### src/rtl/b8_pipe_pkg.sv
// Shared types for the decoder-to-Ex pipeline register: payload struct, widths, skid FSM states.
// DU_REG_DEBUG_INST_EN adds a 32-bit raw instruction word to the payload.
package b8_pipe_pkg;

    localparam int XLEN   = 64;
    localparam int ADDR_W = 32;
    localparam int PID_W  = 2;

    typedef struct packed {
        logic [4:0]        rd_addr;
        logic              rd_write_enable;
        logic [ADDR_W-1:0] inst_addr;
`ifdef DU_REG_DEBUG_INST_EN
        logic [31:0]       inst;
`endif
        logic [XLEN-1:0]   rs1_data;
        logic [XLEN-1:0]   rs2_data;
        logic [XLEN-1:0]   imm;
        logic [6:0]        op_code;
        logic [2:0]        funct3;
        logic [6:0]        funct7;
        logic [5:0]        shamt;
        logic [PID_W-1:0]  pid;
    } du_payload_t;

    localparam int PLD_W = $bits(du_payload_t);

    // Encoding doubles as the occupancy count.
    typedef enum logic [1:0] {
        ST_EMPTY = 2'd0,
        ST_ONE   = 2'd1,
        ST_FULL  = 2'd2
    } skid_state_t;

endpackage

### src/rtl/pipe_skid_buf.sv
// Two-entry skid buffer (MAIN drives the output, SKID catches the in-flight beat) whose
// upstream ready is registered, so downstream ready never reaches it combinationally.
module pipe_skid_buf
    import b8_pipe_pkg::*;
#(
    parameter int WIDTH = 8
) (
    input  logic             clk,
    input  logic             rst,
    input  logic             flush,
    input  logic             in_valid,
    output logic             in_ready,
    input  logic [WIDTH-1:0] in_data,
    output logic             out_valid,
    input  logic             out_ready,
    output logic [WIDTH-1:0] out_data,
    output logic [1:0]       count
);

    skid_state_t      state_reg;
    skid_state_t      state_next;
    logic             ready_reg;
    logic [WIDTH-1:0] main_reg;
    logic [WIDTH-1:0] skid_reg;
    logic             accept;
    logic             release_beat;
    logic             load_main_in;
    logic             load_main_skid;
    logic             load_skid;

    assign accept       = in_valid && ready_reg;
    assign release_beat = (state_reg != ST_EMPTY) && out_ready;

    always_ff @(posedge clk) begin
        if (rst) begin
            state_reg <= ST_EMPTY;
        end else begin
            state_reg <= state_next;
        end
    end

    always_comb begin
        state_next = state_reg;
        if (flush) begin
            state_next = ST_EMPTY;
        end else begin
            case (state_reg)
                ST_EMPTY: if (accept) state_next = ST_ONE;
                ST_ONE: begin
                    if (accept && !release_beat)      state_next = ST_FULL;
                    else if (!accept && release_beat) state_next = ST_EMPTY;
                end
                ST_FULL:  if (release_beat) state_next = ST_ONE;
                default:  state_next = ST_EMPTY;
            endcase
        end
    end

    always_comb begin
        out_valid      = (state_reg != ST_EMPTY);
        count          = state_reg;
        in_ready       = ready_reg;
        out_data       = main_reg;
        load_main_in   = ((state_reg == ST_EMPTY) && accept) ||
                         ((state_reg == ST_ONE) && accept && release_beat);
        load_main_skid = (state_reg == ST_FULL) && release_beat;
        load_skid      = (state_reg == ST_ONE) && accept && !release_beat;
    end

    // Held low through reset; afterwards it simply tracks "SKID will be free".
    always_ff @(posedge clk) begin
        if (rst) begin
            ready_reg <= 1'b0;
        end else begin
            ready_reg <= (state_next != ST_FULL);
        end
    end

    always_ff @(posedge clk) begin
        if (rst) begin
            main_reg <= '0;
            skid_reg <= '0;
        end else if (!flush) begin
            if (load_main_in) begin
                main_reg <= in_data;
            end else if (load_main_skid) begin
                main_reg <= skid_reg;
            end
            if (load_skid) begin
                skid_reg <= in_data;
            end
        end
    end

endmodule

### src/rtl/du_ex_skid_reg.sv
// Decoder-to-Ex pipeline register: wraps pipe_skid_buf with payload pack/unpack and occupancy.
// DU_REG_DEBUG_INST_EN adds inst_i/inst_o, carried alongside instAddr.
module du_ex_skid_reg
    import b8_pipe_pkg::*;
(
    input  logic        clk,
    input  logic        rst,
    input  logic        flush_i,
    input  logic        valid_i,
    output logic        ready_o,
    input  du_payload_t pld_i,
`ifdef DU_REG_DEBUG_INST_EN
    input  logic [31:0] inst_i,
    output logic [31:0] inst_o,
`endif
    output logic        valid_o,
    input  logic        ready_i,
    output du_payload_t pld_o,
    output logic [1:0]  occupancy_o
);

    du_payload_t      pld_in;
    logic [PLD_W-1:0] pld_out_bits;
    du_payload_t      pld_out;

    always_comb begin
        pld_in = pld_i;
`ifdef DU_REG_DEBUG_INST_EN
        pld_in.inst = inst_i;
`endif
    end

    pipe_skid_buf #(
        .WIDTH(PLD_W)
    ) u_buf (
        .clk      (clk),
        .rst      (rst),
        .flush    (flush_i),
        .in_valid (valid_i),
        .in_ready (ready_o),
        .in_data  (pld_in),
        .out_valid(valid_o),
        .out_ready(ready_i),
        .out_data (pld_out_bits),
        .count    (occupancy_o)
    );

    assign pld_out = du_payload_t'(pld_out_bits);
    assign pld_o   = pld_out;
`ifdef DU_REG_DEBUG_INST_EN
    assign inst_o  = pld_out.inst;
`endif

endmodule
### config.mk
export PLATFORM = ihp-sg13g2
export DESIGN_NAME = du_ex_skid_reg
export DESIGN_NICKNAME = d
export VERILOG_FILES = /design/src/rtl/b8_pipe_pkg.sv /design/src/rtl/pipe_skid_buf.sv /design/src/rtl/du_ex_skid_reg.sv
export SDC_FILE = /design/constraint.sdc
export NUM_CORES = 1
export LEC_CHECK = 0
export BUFFER_PORTS_ARGS = -buffer_cell sg13g2_buf_4
export CAP_MARGIN = 20
export CORE_UTILIZATION = 51
export CTS_BUF_LIST = sg13g2_buf_4 sg13g2_buf_8
export DETAILED_ROUTE_END_ITERATION = 16
export HOLD_SLACK_MARGIN = 0.15
export PLACE_DENSITY = 0.83
export SYNTH_ARGS = -nofsm -noshare
export SYNTH_HDL_FRONTEND = slang
export SYNTH_SLANG_ARGS = --single-unit
### constraint.sdc
create_clock -name clk -period 3.7 [get_ports clk]
set_clock_uncertainty 0.1 [all_clocks]
set_input_delay 0.74 -clock clk [delete_from_list [all_inputs] [get_ports clk]]
set_output_delay 0.74 -clock clk [all_outputs]
set_load 0.03 [all_outputs]
### ihp-sg13g2_excerpts/config.mk
# From ihp-sg13g2/config.mk (excerpt)
# A value set with ?= is a default, which the design's own settings replace.
export DONT_USE_CELLS += \
sg13g2_lgcp_1 \
sg13g2_sighold \
sg13g2_slgcp_1 \
sg13g2_dfrbp_2
export MIN_ROUTING_LAYER    ?= Metal2
export MAX_ROUTING_LAYER    ?= Metal5
### ihp-sg13g2_excerpts/tech.lef
# From ihp-sg13g2/lef/sg13g2_tech.lef (excerpt)
LAYER Metal1
  TYPE ROUTING ;
  DIRECTION HORIZONTAL ;
  PITCH 0.42 ;
  WIDTH 0.16 ;
END Metal1
LAYER Metal2
  TYPE ROUTING ;
  DIRECTION VERTICAL ;
  PITCH 0.48 ;
  WIDTH 0.20 ;
END Metal2
LAYER Metal3
  TYPE ROUTING ;
  DIRECTION HORIZONTAL ;
  PITCH 0.42 ;
  WIDTH 0.20 ;
END Metal3
LAYER Metal4
  TYPE ROUTING ;
  DIRECTION VERTICAL ;
  PITCH 0.48 ;
  WIDTH 0.20 ;
END Metal4
LAYER Metal5
  TYPE ROUTING ;
  DIRECTION HORIZONTAL ;
  PITCH 0.42 ;
  WIDTH 0.20 ;
END Metal5
# From ihp-sg13g2/lef/sg13g2_stdcell.lef (excerpt)
SITE CoreSite
  CLASS CORE ;
  SIZE 0.48 BY 3.78 ;
END CoreSite
### ihp-sg13g2_excerpts/setRC.tcl
# From ihp-sg13g2/setRC.tcl (excerpt)
# Resistance in kohm and capacitance in pF, per um of wire. Final timing uses extracted values instead.
set_layer_rc -layer Metal2 -resistance 2.53519E-03 -capacitance 1.69121E-04
set_layer_rc -layer Metal3 -resistance 1.54329E-03 -capacitance 1.82832E-04
set_layer_rc -layer Metal4 -resistance 6.31424E-04 -capacitance 1.66454E-04
set_layer_rc -layer Metal5 -resistance 6.84051E-04 -capacitance 8.57431E-05
set_wire_rc -signal -resistance 2.07259E-03 -capacitance 1.73072E-04
set_wire_rc -clock -resistance 2.48603E-03 -capacitance 1.44812E-04
### ihp-sg13g2_excerpts/cells.lib
/* Parts of the Liberty data used for synthesis and timing (excerpt, values as in the source).
   Cells: for some kinds of gate, the type with the most instances after synthesis of the first run.
   It also covers part of the worst setup path after layout of the first run. Delay tables are given
   for some arcs of that path, cut to the rows and columns near its slews and loads. Where several
   tables fit an arc's edges, the slowest sets its delay; tables that set no delay on this path are
   left out. Further tables are examples, with their first few index points only. Everything else is
   left out. */
/* ihp-sg13g2/lib/sg13g2_stdcell_typ_1p20V_25C.lib */
library (sg13g2_stdcell_typ_1p20V_25C) {
  delay_model : table_lookup;
  capacitive_load_unit (1,pf);
  leakage_power_unit : "1pW";
  time_unit : "1ns";
  voltage_unit : "1V";
  nom_temperature : 25;
  nom_voltage : 1.2;
  operating_conditions (sg13g2_stdcell_typ_1p20V_25C) {
    process : 1;
    temperature : 25;
    voltage : 1.2;
  }
  lu_table_template (TIMING_DELAY_7x7ds1) {
    variable_1 : input_net_transition;
    variable_2 : total_output_net_capacitance;
  }
  power_lut_template (passive_POWER_7x1ds1) {
    variable_1 : input_transition_time;
  }
  cell (sg13g2_a221oi_1) {
    area : 14.5152;
    pin (Y) {
      direction : "output";
      function : "!((A1*A2)+(B1*B2)+C1)";
      timing () {
        related_pin : "B1";
        timing_sense : negative_unate;
        timing_type : combinational;
        when : "(A1 * !A2 * B2 * !C1)";
        cell_rise (TIMING_DELAY_7x7ds1) {
          index_1 ("0.0186, 0.0966");
          index_2 ("0.001, 0.0234");
          values ( \
            "0.0954356, 0.296232", \
            "0.122105, 0.32595" \
          );
        }
      }
    }
    pin (A1) {
      direction : "input";
      capacitance : 0.00296655;
      rise_capacitance : 0.00294125;
      fall_capacitance : 0.00299185;
    }
    pin (A2) {
      direction : "input";
      capacitance : 0.00300247;
      rise_capacitance : 0.00305076;
      fall_capacitance : 0.00295419;
    }
    pin (B1) {
      direction : "input";
      capacitance : 0.00292453;
      rise_capacitance : 0.00291621;
      fall_capacitance : 0.00293285;
    }
    pin (B2) {
      direction : "input";
      capacitance : 0.00302059;
      rise_capacitance : 0.00308525;
      fall_capacitance : 0.00295594;
    }
    pin (C1) {
      direction : "input";
      capacitance : 0.0028559;
      rise_capacitance : 0.00293337;
      fall_capacitance : 0.00277843;
    }
  }
  cell (sg13g2_buf_1) {
    area : 7.2576;
    pin (X) {
      direction : "output";
      function : "A";
      timing () {
        related_pin : "A";
        timing_sense : positive_unate;
        timing_type : combinational;
        cell_rise (TIMING_DELAY_7x7ds1) {
          index_1 ("0.0186, 0.0966, 0.174, 0.3294");
          index_2 ("0.039, 0.0648");
          values ( \
            "0.158891, 0.230819", \
            "0.192875, 0.26469", \
            "0.214343, 0.286279", \
            "0.246186, 0.317797" \
          );
        }
      }
    }
    pin (A) {
      direction : "input";
      capacitance : 0.00226339;
      rise_capacitance : 0.00229273;
      fall_capacitance : 0.00223405;
    }
  }
  cell (sg13g2_buf_4) {
    area : 14.5152;
    pin (X) {
      direction : "output";
      function : "A";
      timing () {
        related_pin : "A";
        timing_sense : positive_unate;
        timing_type : combinational;
        cell_rise (TIMING_DELAY_7x7ds1) {
          index_1 ("0.0186, 0.0966");
          index_2 ("0.001, 0.0936");
          values ( \
            "0.0708627, 0.146472", \
            "0.112562, 0.189354" \
          );
        }
      }
    }
    pin (A) {
      direction : "input";
      capacitance : 0.00370215;
      rise_capacitance : 0.0038592;
      fall_capacitance : 0.00354511;
    }
  }
  cell (sg13g2_dfrbpq_1) {
    area : 48.9888;
    cell_leakage_power : 510.516;
    pin (Q) {
      direction : "output";
      function : "IQ";
    }
    pin (CLK) {
      direction : "input";
      capacitance : 0.00276968;
      rise_capacitance : 0.00296935;
      fall_capacitance : 0.00253673;
      internal_power () {
        rise_power (passive_POWER_7x1ds1) {
          index_1 ("0.0186, 0.0966");
          values ( \
            "0.0110468, 0.0106605" \
          );
        }
      }
    }
    pin (D) {
      direction : "input";
      capacitance : 0.00141962;
      rise_capacitance : 0.00140953;
      fall_capacitance : 0.00142972;
    }
    pin (RESET_B) {
      direction : "input";
      capacitance : 0.00508666;
      rise_capacitance : 0.00509659;
      fall_capacitance : 0.00507838;
    }
    ff (IQ,IQN) {
      clear : "RESET_B'";
      clocked_on : "CLK";
      next_state : "D";
    }
  }
  cell (sg13g2_inv_1) {
    area : 5.4432;
    cell_leakage_power : 63.0032;
    pin (Y) {
      direction : "output";
      function : "!(A)";
    }
    pin (A) {
      direction : "input";
      capacitance : 0.00286745;
      rise_capacitance : 0.0029192;
      fall_capacitance : 0.00281571;
    }
  }
  cell (sg13g2_nand2_1) {
    area : 7.2576;
    cell_leakage_power : 81.2456;
    pin (Y) {
      direction : "output";
      function : "!(A*B)";
    }
    pin (A) {
      direction : "input";
      capacitance : 0.00288593;
      rise_capacitance : 0.00292764;
      fall_capacitance : 0.00284422;
    }
    pin (B) {
      direction : "input";
      capacitance : 0.00297812;
      rise_capacitance : 0.00309603;
      fall_capacitance : 0.0028602;
    }
  }
  cell (sg13g2_nand3b_1) {
    area : 12.7008;
    pin (Y) {
      direction : "output";
      function : "!(!A_N*B*C)";
      timing () {
        related_pin : "B";
        timing_sense : negative_unate;
        timing_type : combinational;
        cell_fall (TIMING_DELAY_7x7ds1) {
          index_1 ("0.0186, 0.0966");
          index_2 ("0.039, 0.0648");
          values ( \
            "0.285745, 0.439816", \
            "0.319727, 0.47418" \
          );
        }
      }
    }
    pin (A_N) {
      direction : "input";
      capacitance : 0.00222256;
      rise_capacitance : 0.00225252;
      fall_capacitance : 0.00219259;
    }
    pin (B) {
      direction : "input";
      capacitance : 0.00297309;
      rise_capacitance : 0.00307879;
      fall_capacitance : 0.00286738;
    }
    pin (C) {
      direction : "input";
      capacitance : 0.00298984;
      rise_capacitance : 0.00311115;
      fall_capacitance : 0.00286853;
    }
  }
  cell (sg13g2_nor2_1) {
    area : 7.2576;
    pin (Y) {
      direction : "output";
      function : "!(A+B)";
      timing () {
        related_pin : "B";
        timing_sense : negative_unate;
        timing_type : combinational;
        cell_fall (TIMING_DELAY_7x7ds1) {
          index_1 ("0.174, 0.3294, 0.6408");
          index_2 ("0.001, 0.0234");
          values ( \
            "0.0545436, 0.154157", \
            "0.0688692, 0.205559", \
            "0.0873237, 0.280785" \
          );
        }
      }
    }
    pin (A) {
      direction : "input";
      capacitance : 0.00304068;
      rise_capacitance : 0.00301218;
      fall_capacitance : 0.00306918;
    }
    pin (B) {
      direction : "input";
      capacitance : 0.00291906;
      rise_capacitance : 0.00299277;
      fall_capacitance : 0.00284534;
    }
  }
  cell (sg13g2_nor3_2) {
    area : 16.3296;
    pin (Y) {
      direction : "output";
      function : "!(A+B+C)";
      timing () {
        related_pin : "C";
        timing_sense : negative_unate;
        timing_type : combinational;
        cell_rise (TIMING_DELAY_7x7ds1) {
          index_1 ("0.174, 0.3294, 0.6408");
          index_2 ("0.0468, 0.078");
          values ( \
            "0.313448, 0.451341", \
            "0.372808, 0.514885", \
            "0.469908, 0.631673" \
          );
        }
      }
    }
    pin (A) {
      direction : "input";
      capacitance : 0.00575969;
      rise_capacitance : 0.00569391;
      fall_capacitance : 0.00582547;
    }
    pin (B) {
      direction : "input";
      capacitance : 0.0057518;
      rise_capacitance : 0.00575015;
      fall_capacitance : 0.00575344;
    }
    pin (C) {
      direction : "input";
      capacitance : 0.00557185;
      rise_capacitance : 0.00574315;
      fall_capacitance : 0.00540054;
    }
  }
}
-- Word level (Yosys, flattened, before mapping)
Index checks and enable logic that the tools add are counted.
- output and inout port bits: 259
- logic and storage cells: 33
- bits of input ports: 260
- register bits: 513
- reductions and logical operators: 17
- muxes and demuxes: 8
- equal/unequal tests: 3
- bitwise logic cells: 1
- operator list (cell ; count):
    2-to-1 mux 255 bit ; 2
    2-to-1 mux 2 bit ; 5
    logical AND 1 bit ; 9
    one-hot mux 2 bit (3 select lines) ; 1
    AND reduction 2 bit ; 2
    nonzero test 2 bit ; 2
    equality test 2 x 1 -> 1 bit (second input constant) ; 1
    equality test 2 bit (second input constant) ; 1
    zero test 1 bit ; 2
    zero test 2 bit ; 1
    inequality test 2 bit (second input constant) ; 1
    logical OR 1 bit ; 1
    inverter 1 bit ; 1

-- Logic depth before layout (Yosys ltp)
Gate-level depths: netlist of the first run.
- depth after elaboration: 8
- mapped depth: 8
- depth with buffers taken out: 4

-- Worst setup path after synthesis of the first run
OpenSTA, ideal clock, no wires.
- kind: input-to-reg
- start: input port valid_i
- end: register u_buf.main_reg[100], in the netlist u_buf.out_data[100]
- path buffers: 4
- required time: 3.462 ns
- arrival time: 1.583 ns
- setup time: 0.138 ns
- stages: 8
- slack: 1.879 ns
- path through: nand3b_1 -> buf_8 -> nor2_2 -> buf_8 -> buf_16 -> buf_16 -> mux2_1 -> a221oi_1
- word-level cells in the longest chain between the ends: 6
- elaborated cells on any way between the ends: 8
- those cells by class: 1 x mux; 7 x reduce/logical
- ends and longest elaborated chain (what ; RTL line ; text):
    from (decl) ; du_ex_skid_reg.sv:9 ; input logic valid_i,
    logical AND 1 bit (*) ; pipe_skid_buf.sv:31 ; assign accept = in_valid && ready_reg;
    logical AND 1 bit (2 in a row) ; pipe_skid_buf.sv:65 ; ((state_reg == ST_ONE) && accept && release_beat);
    logical OR 1 bit (*) ; pipe_skid_buf.sv:64 ; load_main_in = ((state_reg == ST_EMPTY) && accept) ||
    nonzero test 2 bit (no line) ; n/a ;
    AND reduction 2 bit (no line) ; n/a ;
    to (signal assigned) ; pipe_skid_buf.sv:85 ; main_reg <= in_data;
    to (signal assigned) ; pipe_skid_buf.sv:87 ; main_reg <= skid_reg;
    to (decl) ; pipe_skid_buf.sv:23 ; logic [WIDTH-1:0] main_reg;
Mark *: on every way between the ends. The rest lies on a longest branch, timed or not.
A chain may end at the register's enable or synchronous reset.

-- Worst setup path in the final report of the first run
- start: input port valid_i
- end: register u_buf.main_reg[106], in the netlist u_buf.out_data[106]
Same word-level chain as after synthesis.

-- Use of the excerpt's cells after synthesis of the first run
- cells by type (library cell ; count ; total area (um^2)):
    dfrbpq_1 ; 513 ; 25131.3
    inv_1 ; 512 ; 2786.9
    nand2_1 ; 502 ; 3643.3
    nor2_1 ; 256 ; 1857.9
    a221oi_1 ; 255 ; 3701.4
    buf_1 ; 55 ; 399.2
    buf_4 ; 3 ; 43.5
    nor3_2 ; 2 ; 32.7
    nand3b_1 ; 1 ; 12.7
    other types (17) ; 714 ; 12646.4
    all cells ; 2813 ; 50255.3

-- Cell delays on the worst setup path of the routed design of the first run
Loads are pin plus wire capacitance. Wire resistance can move a delay away from a plain table lookup.
- kind: input-to-reg
- input arrival: 0.7400 ns
- arc by arc (library cell ; arc ; edge in and out ; input wire delay (ns) ; input slew (ns) ; load capacitance (pF) ; cell delay (ns) ; output arrival (ns)):
    buf_4 ; A to X ; rise to rise ; 0.0001 ; 0.0001 ; 0.0194 ; 0.0758 ; 0.8159
    nand3b_1 ; B to Y ; rise to fall ; 0.0005 ; 0.0347 ; 0.0414 ; 0.3063 ; 1.1227
    nor3_2 ; C to Y ; fall to rise ; 0.0009 ; 0.3566 ; 0.0729 ; 0.5002 ; 1.6237
    buf_8 ; A to X ; rise to rise ; 0.0004 ; 0.4992 ; 0.0894 ; 0.2189 ; 1.8430
    buf_1 ; A to X ; rise to rise ; 0.0042 ; 0.0719 ; 0.0507 ; 0.2142 ; 2.0615
    buf_1 ; A to X ; rise to rise ; 0.0010 ; 0.2112 ; 0.0429 ; 0.2324 ; 2.2949
    nor2_1 ; B to Y ; rise to fall ; 0.0008 ; 0.1802 ; 0.0056 ; 0.0761 ; 2.3718
    a221oi_1 ; B1 to Y ; fall to rise ; 0.0000 ; 0.0520 ; 0.0062 ; 0.1541 ; 2.5259
- arrival time: 2.5260 ns
- required time: 3.8298 ns
- slack: 1.3038 ns

==> out/results.tsv, run 1 <==
metric	value	unit
dieHeight	348.9	um
drtIter0Drc	1290	
ys_types	26	
synth.largest_area_cell	dfrbpq_1	
die_area	121700	um^2
max_freq	417.3	MHz
setup_viol	0	
leakagePower	2667	nW
synth.yosys.seq_area_share	50.01	%
slowest_stage	nor3_2	
worst_pin_slew	0.6141	ns
core-area	97150	um^2
grt_pass1_vias	23046	
cts_setup_buffers	0	
fin_tns_setup	0	ns
violations	fanout limit	
fin_hold_ws	0.1951	ns
power.density	203.8	nW/um^2
drive_above_1_share	16.32	%
crit_family	simple AND/OR/NAND/NOR gates	
hold_buffers	0	
worstPathCellList	buf_4, nand3b_1, nor3_2, buf_8, buf_1, buf_1, nor2_1, a221oi_1	
ff2ff_path_depth	7	
cts_root_buffer	buf_8	
arrival	2.53	ns
syn_inst	2813	
grt_remaining_overflow	0	
antenna_found_initial	0	
finalCritPeriodShare	64.76	%
clkTransAtPathRegs	0.03	ns
hold_viol_final	0	
synth.avg_cell_area	17.87	um^2
dp_hpwl	88360	um
grt_usage	11.49	%
crit_required	3.83	ns
ys_top_cells_by_count	dfrbpq_1, inv_1, nand2_1	
synth_area_leaders	dfrbpq_1, mux2_1, a221oi_1, nand2_1, inv_1	
max-cap-violations	0	
relSlewSlack	75.51	%
grt_max_degree	17	
maxSlewViolCount	0	
drv_fanout	1	
vias	22222	
clockBufferDepth	3	
die_x	348.9	um
cts_tree	built	
whs_path_depth	2	
ys.flop_type	dfrbpq_1	
cts_resized	0	
hold_path_class	flop to flop	
syn_to_final_growth	20.83	%
taps	0	
drc	0	
cpMostUsedCell	buf_1	
ys_ff_latch	513	
portBuffers	518	
start_util	51.73	%
cp_num_cells	8	
nets	4314	
std_cell_rows	82	
synth_top_area_share	50.01	%
crit_buf_inv	4	
yosysWarnings	1	
slowest_delay	0.50	ns
h-tree-depth	4	
place.gp.congestion	0.6034	
drt-pass1-iter-count	4	
postRouteAntennaNets	0	
synth_most_common_cell	dfrbpq_1	
post_drt_wl_per_cell	26.85	um
rsz0062_at_grt	no	
avgViaCountPerCell	5.461	
cts_sinks	513	
cts_buffers	82	
io_pins	519	
antenna_cells	0	
clkLatencyLatePin	0.38	ns
cp-end-kind	flop	
wl	109300	um
critPathKind	input pin to flop	
status	complete, but fails checks	
grt_pass1_wl	164200	um
synth.cell_area	50260	um^2
finalCriticalPeriod	2.396	ns
start_kind	input pin	
vdd_drop_max	0.006115	V
crit_fanout	8	
-- cells in the final DEF, fill, tap and decap left out --
cell	n
or3_1	2
dfrbpq_1	513
or2_1	2
nor2_1	256
nor2b_1	1
nor3_1	1
a21o_1	1
nor2_2	1
inv_8	1
a21oi_2	2
nand2_2	10
buf_2	24
nand2b_2	1
buf_8	101
inv_1	513
nand3b_1	1
buf_4	521
nand2_1	502
mux2_1	257
nand2b_1	1
a221oi_1	255
nor3_2	2
nor2b_2	1
a21oi_1	256
tiehi	513
buf_1	331
-- kinds of logic (layout without fill, tap and decap cells) --
family,count (synthesis),after routing,share of synthesized area (%)
other,1,513,0.01444
buffers and inverters,747,1491,17.16
AO/OA/AOI/OAI,514,514,12.07
AND/OR/NAND/NOR,781,781,11.47
multiplexers,257,257,9.279
flip-flops,513,513,50.01
-- report_power, final --
group	total (mW)	switching (mW)	internal (mW)
Clock	3.36	1.43	1.93
Sequential	7.83	0.0876	7.74
Combinational	1.19	0.658	0.529
Total	12.4	2.17	10.2
-- worst reg2reg max path, stage by stage (launching register included) --
cell and delay (ns):
dfrbpq_1 0.22, nand3b_1 0.35, nor3_2 0.50, buf_8 0.22, buf_1 0.22, buf_1 0.23
nor2_1 0.08, a221oi_1 0.15
-- per-stage QoR --
stage          cell area, um^2  power, mW  cells  worst slack [ns]  utilization [%]
5_1_grt                  60720      12.72   4069             1.178            62.50
2_1_floorplan            53970      8.643   3325             1.879                -
3_3_place_gp             58410      9.054   3970            0.9199            60.12
4_1_cts                  60720      12.41   4069             1.303            62.50
6_report                 60720      12.38   4069             1.304            62.50
3_5_place_dp             58410      9.074   3970            0.8687            60.12
-- cell type report --
| type | instances | area [um^2] |
|---|---|---|
| inverter | 512 | 2787 |
| sequential | 513 | 25130 |
| fill | 4821 | 36430 |
| clock inverter | 2 | 23.59 |
| clock buffer | 97 | 2288 |
| timing repair buffer | 880 | 10280 |
| multi-input combinational | 1552 | 16490 |
| tie | 513 | 3723 |
-- metal layers --
layer,track usage (%),wire length (um)
Metal5,0.02808,84
Metal4,0.2801,3969
Metal3,18.79,49640
Metal2,27.68,55570
-- final timing paths --
check        slack (ns)                start             endpoint
min reg2reg        0.20  u_buf.skid_reg[119]  u_buf.skid_reg[119]
min                0.20  u_buf.skid_reg[119]  u_buf.skid_reg[119]
max                1.30              valid_i  u_buf.out_data[106]
max reg2reg        1.48       u_buf.count[1]  u_buf.out_data[106]
No activity file was read; power rests on OpenSTA's default activity.
==> inputs of run 2 (changes only) <==
--- a/config.mk
+++ b/config.mk
@@ -5,13 +5,14 @@
 export SDC_FILE = /design/constraint.sdc
 export NUM_CORES = 1
 export LEC_CHECK = 0
+export ABC_AREA = 1
 export BUFFER_PORTS_ARGS = -buffer_cell sg13g2_buf_4
 export CAP_MARGIN = 20
 export CORE_UTILIZATION = 51
 export CTS_BUF_LIST = sg13g2_buf_4 sg13g2_buf_8
 export DETAILED_ROUTE_END_ITERATION = 16
 export HOLD_SLACK_MARGIN = 0.15
-export PLACE_DENSITY = 0.83
+export PLACE_DENSITY = 0.85
 export SYNTH_ARGS = -nofsm -noshare
 export SYNTH_HDL_FRONTEND = slang
 export SYNTH_SLANG_ARGS = --single-unit
==> constraint.sdc (replaced) <==
create_clock -name clk -period 2.18 [get_ports clk]
set_clock_uncertainty 0.1 [all_clocks]
set_input_delay 0.436 -clock clk [delete_from_list [all_inputs] [get_ports clk]]
set_output_delay 0.436 -clock clk [all_outputs]
set_load 0.03 [all_outputs]
==> out/results.tsv, run 2 <==
metric	value	unit	change
status	complete, but fails checks		
violations	fanout limit		
syn_to_final_growth	27.67	%	
post_drt_wl_per_cell	25.53	um	-4.9%
synth_area_leaders	dfrbpq_1, nand2_2, nor2b_2, buf_16, inv_1		
antenna_found_initial	0		unchanged
wl_metal3	51690	um	+4.1%
yosysWarnings	1		unchanged
grt_pass1_wl	198600	um	+21%
cts_sinks	513		unchanged
worst_pin_slew	0.3273	ns	-0.2868 ns
metal4_length	9453	um	+140%
clockBufferDepth	3		unchanged
final_cell_mix	nand2_2, buf_4, inv_1		
grt_usage	12.30	%	+0.81 points
worstPathCellList	dlygate4sd3_1, buf_4, inv_1, nor3_2, nor2_2, buf_8, buf_2, buf_1, nor2b_2, nor2_1, nand2_2, nor2b_2		
taps	0		unchanged
crit_family	buffers and inverters		
cts_root_buffer	buf_8		
final_common_cell	nand2_2		
drt-metal2-wl	71030	um	+28%
drt-pass1-iter-count	5		+1
nets	5422		+26%
rsz0062_at_grt	no		
ff2ff_path_depth	11		+4
dr.max_layer_used	Metal5		
drc	0		unchanged
postRouteAntennaNets	0		unchanged
cp-end-kind	flop		
place.gp.congestion	0.5597		-7.2%
crit_fanout	8		unchanged
start_kind	input pin		
hold_viol_final	0		unchanged
hold_path_class	flop to flop		
synth.yosys.seq_area_share	43.94	%	-6.1 points
synth.largest_area_cell	dfrbpq_1		
drv_fanout	1		unchanged
cp_num_cells	12		+4
grt_remaining_overflow	0		unchanged
drtIter0Drc	1739		+35%
max_freq	523.5	MHz	
dp_hpwl	97320	um	+10%
critPathKind	input pin to flop		
leakagePower	3064	nW	+15%
ys_ff_latch	513		unchanged
portBuffers	518		unchanged
avgViaCountPerCell	5.293		-3.1%
ys_types	23		-12%
power.density	301.4	nW/um^2	+48%
cts_tree	built		
whs_path_depth	2		unchanged
crit_required	2.34	ns	-1.49 ns
maxSlewViolCount	0		unchanged
worstReg2RegStart	u_buf.count[0]		
drive_above_1_share	37.07	%	+21 points
vdd_drop_max	0.01691	V	+180%
relSlewSlack	86.95	%	+11 points
crit_buf_inv	6		+2
vias	27413		+23%
critPathLaunch	ready_i		
io_pins	519		unchanged
synth.avg_cell_area	15.86	um^2	-11%
finalCritPeriodShare	87.62	%	
hp-start	u_buf.skid_reg[9]		
die_area	136800	um^2	+12%
std_cell_rows	88		+7.3%
start_util	51.40	%	-0.33 points
cpMostUsedCell	nor2b_2		
arrival	2.07	ns	-0.46 ns
fin_tns_setup	0	ns	unchanged
cts_setup_buffers	0		unchanged
max-cap-violations	0		unchanged
die_x	369.9	um	+6.0%
setup_viol	0		unchanged
power	22.01	mW	+78%
finalCriticalPeriod	1.910	ns	
synth_top_area_share	43.94	%	-6.1 points
ys_top_cells_by_count	nand2_2, inv_1, dfrbpq_1		
cts_buffers	82		unchanged
clkTransAtPathRegs	0.04	ns	about the same
dieHeight	369.9	um	+6.0%
h-tree-depth	4		unchanged
wl	132200	um	+21%
synth.cell_area	57200	um^2	+14%
ys.flop_type	dfrbpq_1		
antenna_cells	0		unchanged
grt_max_degree	17		unchanged
slowest_delay	0.37	ns	-0.13 ns
clkLatencyLatePin	0.38	ns	about the same
grt_pass1_vias	27389		+19%
synth_most_common_cell	nand2_2		
core-area	111300	um^2	+15%
syn_inst	3607		+28%
slowest_stage	dlygate4sd3_1		
==> run 2: kinds of logic (layout without fill, tap and decap cells) <==
kind of cell | Yosys count | after routing | share of synthesized area (%)
AOI/OAI and AO/OA | 513 | 513 | 8.146
DFF | 513 | 513 | 43.94
other | 1 | 513 | 0.01269
buffers and inverters | 778 | 1838 | 15.28
and+or+nand+nor | 1802 | 1802 | 32.63
==> run 2: cell type report <==
class | count | area [um^2]
clock buffer | 98 | 2312
clock inverter | 3 | 18.14
fill | 5105 | 38260
inverter | 518 | 2830
multi-input combinational | 2315 | 23320
sequential | 513 | 25130
tie | 513 | 3723
timing repair buffer | 1219 | 15690
==> run 2: through the flow <==
stage                     util [%]  std cells  area (um^2)  hold slack [ns]  setup slack (ns)
after floorplan                  -       4119        60910           0.1685            0.7372
after global placement       59.80       4824        66550           0.1775            0.2338
after detailed placement     59.80       4824        66550           0.1813            0.1988
after CTS                    65.43       5166        72810           0.1501            0.3602
after global routing         65.62       5179        73020           0.1519            0.2819
final                        65.62       5179        73020           0.1895            0.2699
==> run 2: worst min-delay path: cells and delay by family, from the launching register on <==
family	cells	cell delay, ns
compound gates	1	0.05
buf+inv	1	0.04
flops	1	0.17
==> run 2: timing repair <==
| action | 4_1_cts | 5_1_grt |
|---|---|---|
| hold buffers | 241 | 13 |
| endpoints found under the setup margin | 0 | 0 |
| hold endpoints to repair | 241 | 13 |
| resized for setup | 0 | 0 |
==> run 2: worst paths after layout <==
| check | slack, ns | end |
|---|---|---|
| setup / recovery | 0.27 | u_buf.out_data[186] |
| hold / removal | 0.19 | u_buf.skid_reg[9] |
| setup reg to reg | 0.37 | u_buf.out_data[186] |
| hold reg to reg | 0.19 | u_buf.skid_reg[9] |
==> run 2: report_power, final <==
group	internal, mW	switching [mW]	total, mW
Combinational	1.44	1.49	2.93
Sequential	13.1	0.117	13.2
Clock	3.31	2.58	5.89
Total	17.8	4.19	22.0
==> run 2: routing by layer <==
| layer | vias to the layer above | track usage (%) |
|---|---|---|
| Metal1 | 14042 | - |
| Metal2 | 12298 | 31.95 |
| Metal3 | 1066 | 17.57 |
| Metal4 | 7 | 1.210 |
| Metal5 | - | 0 |
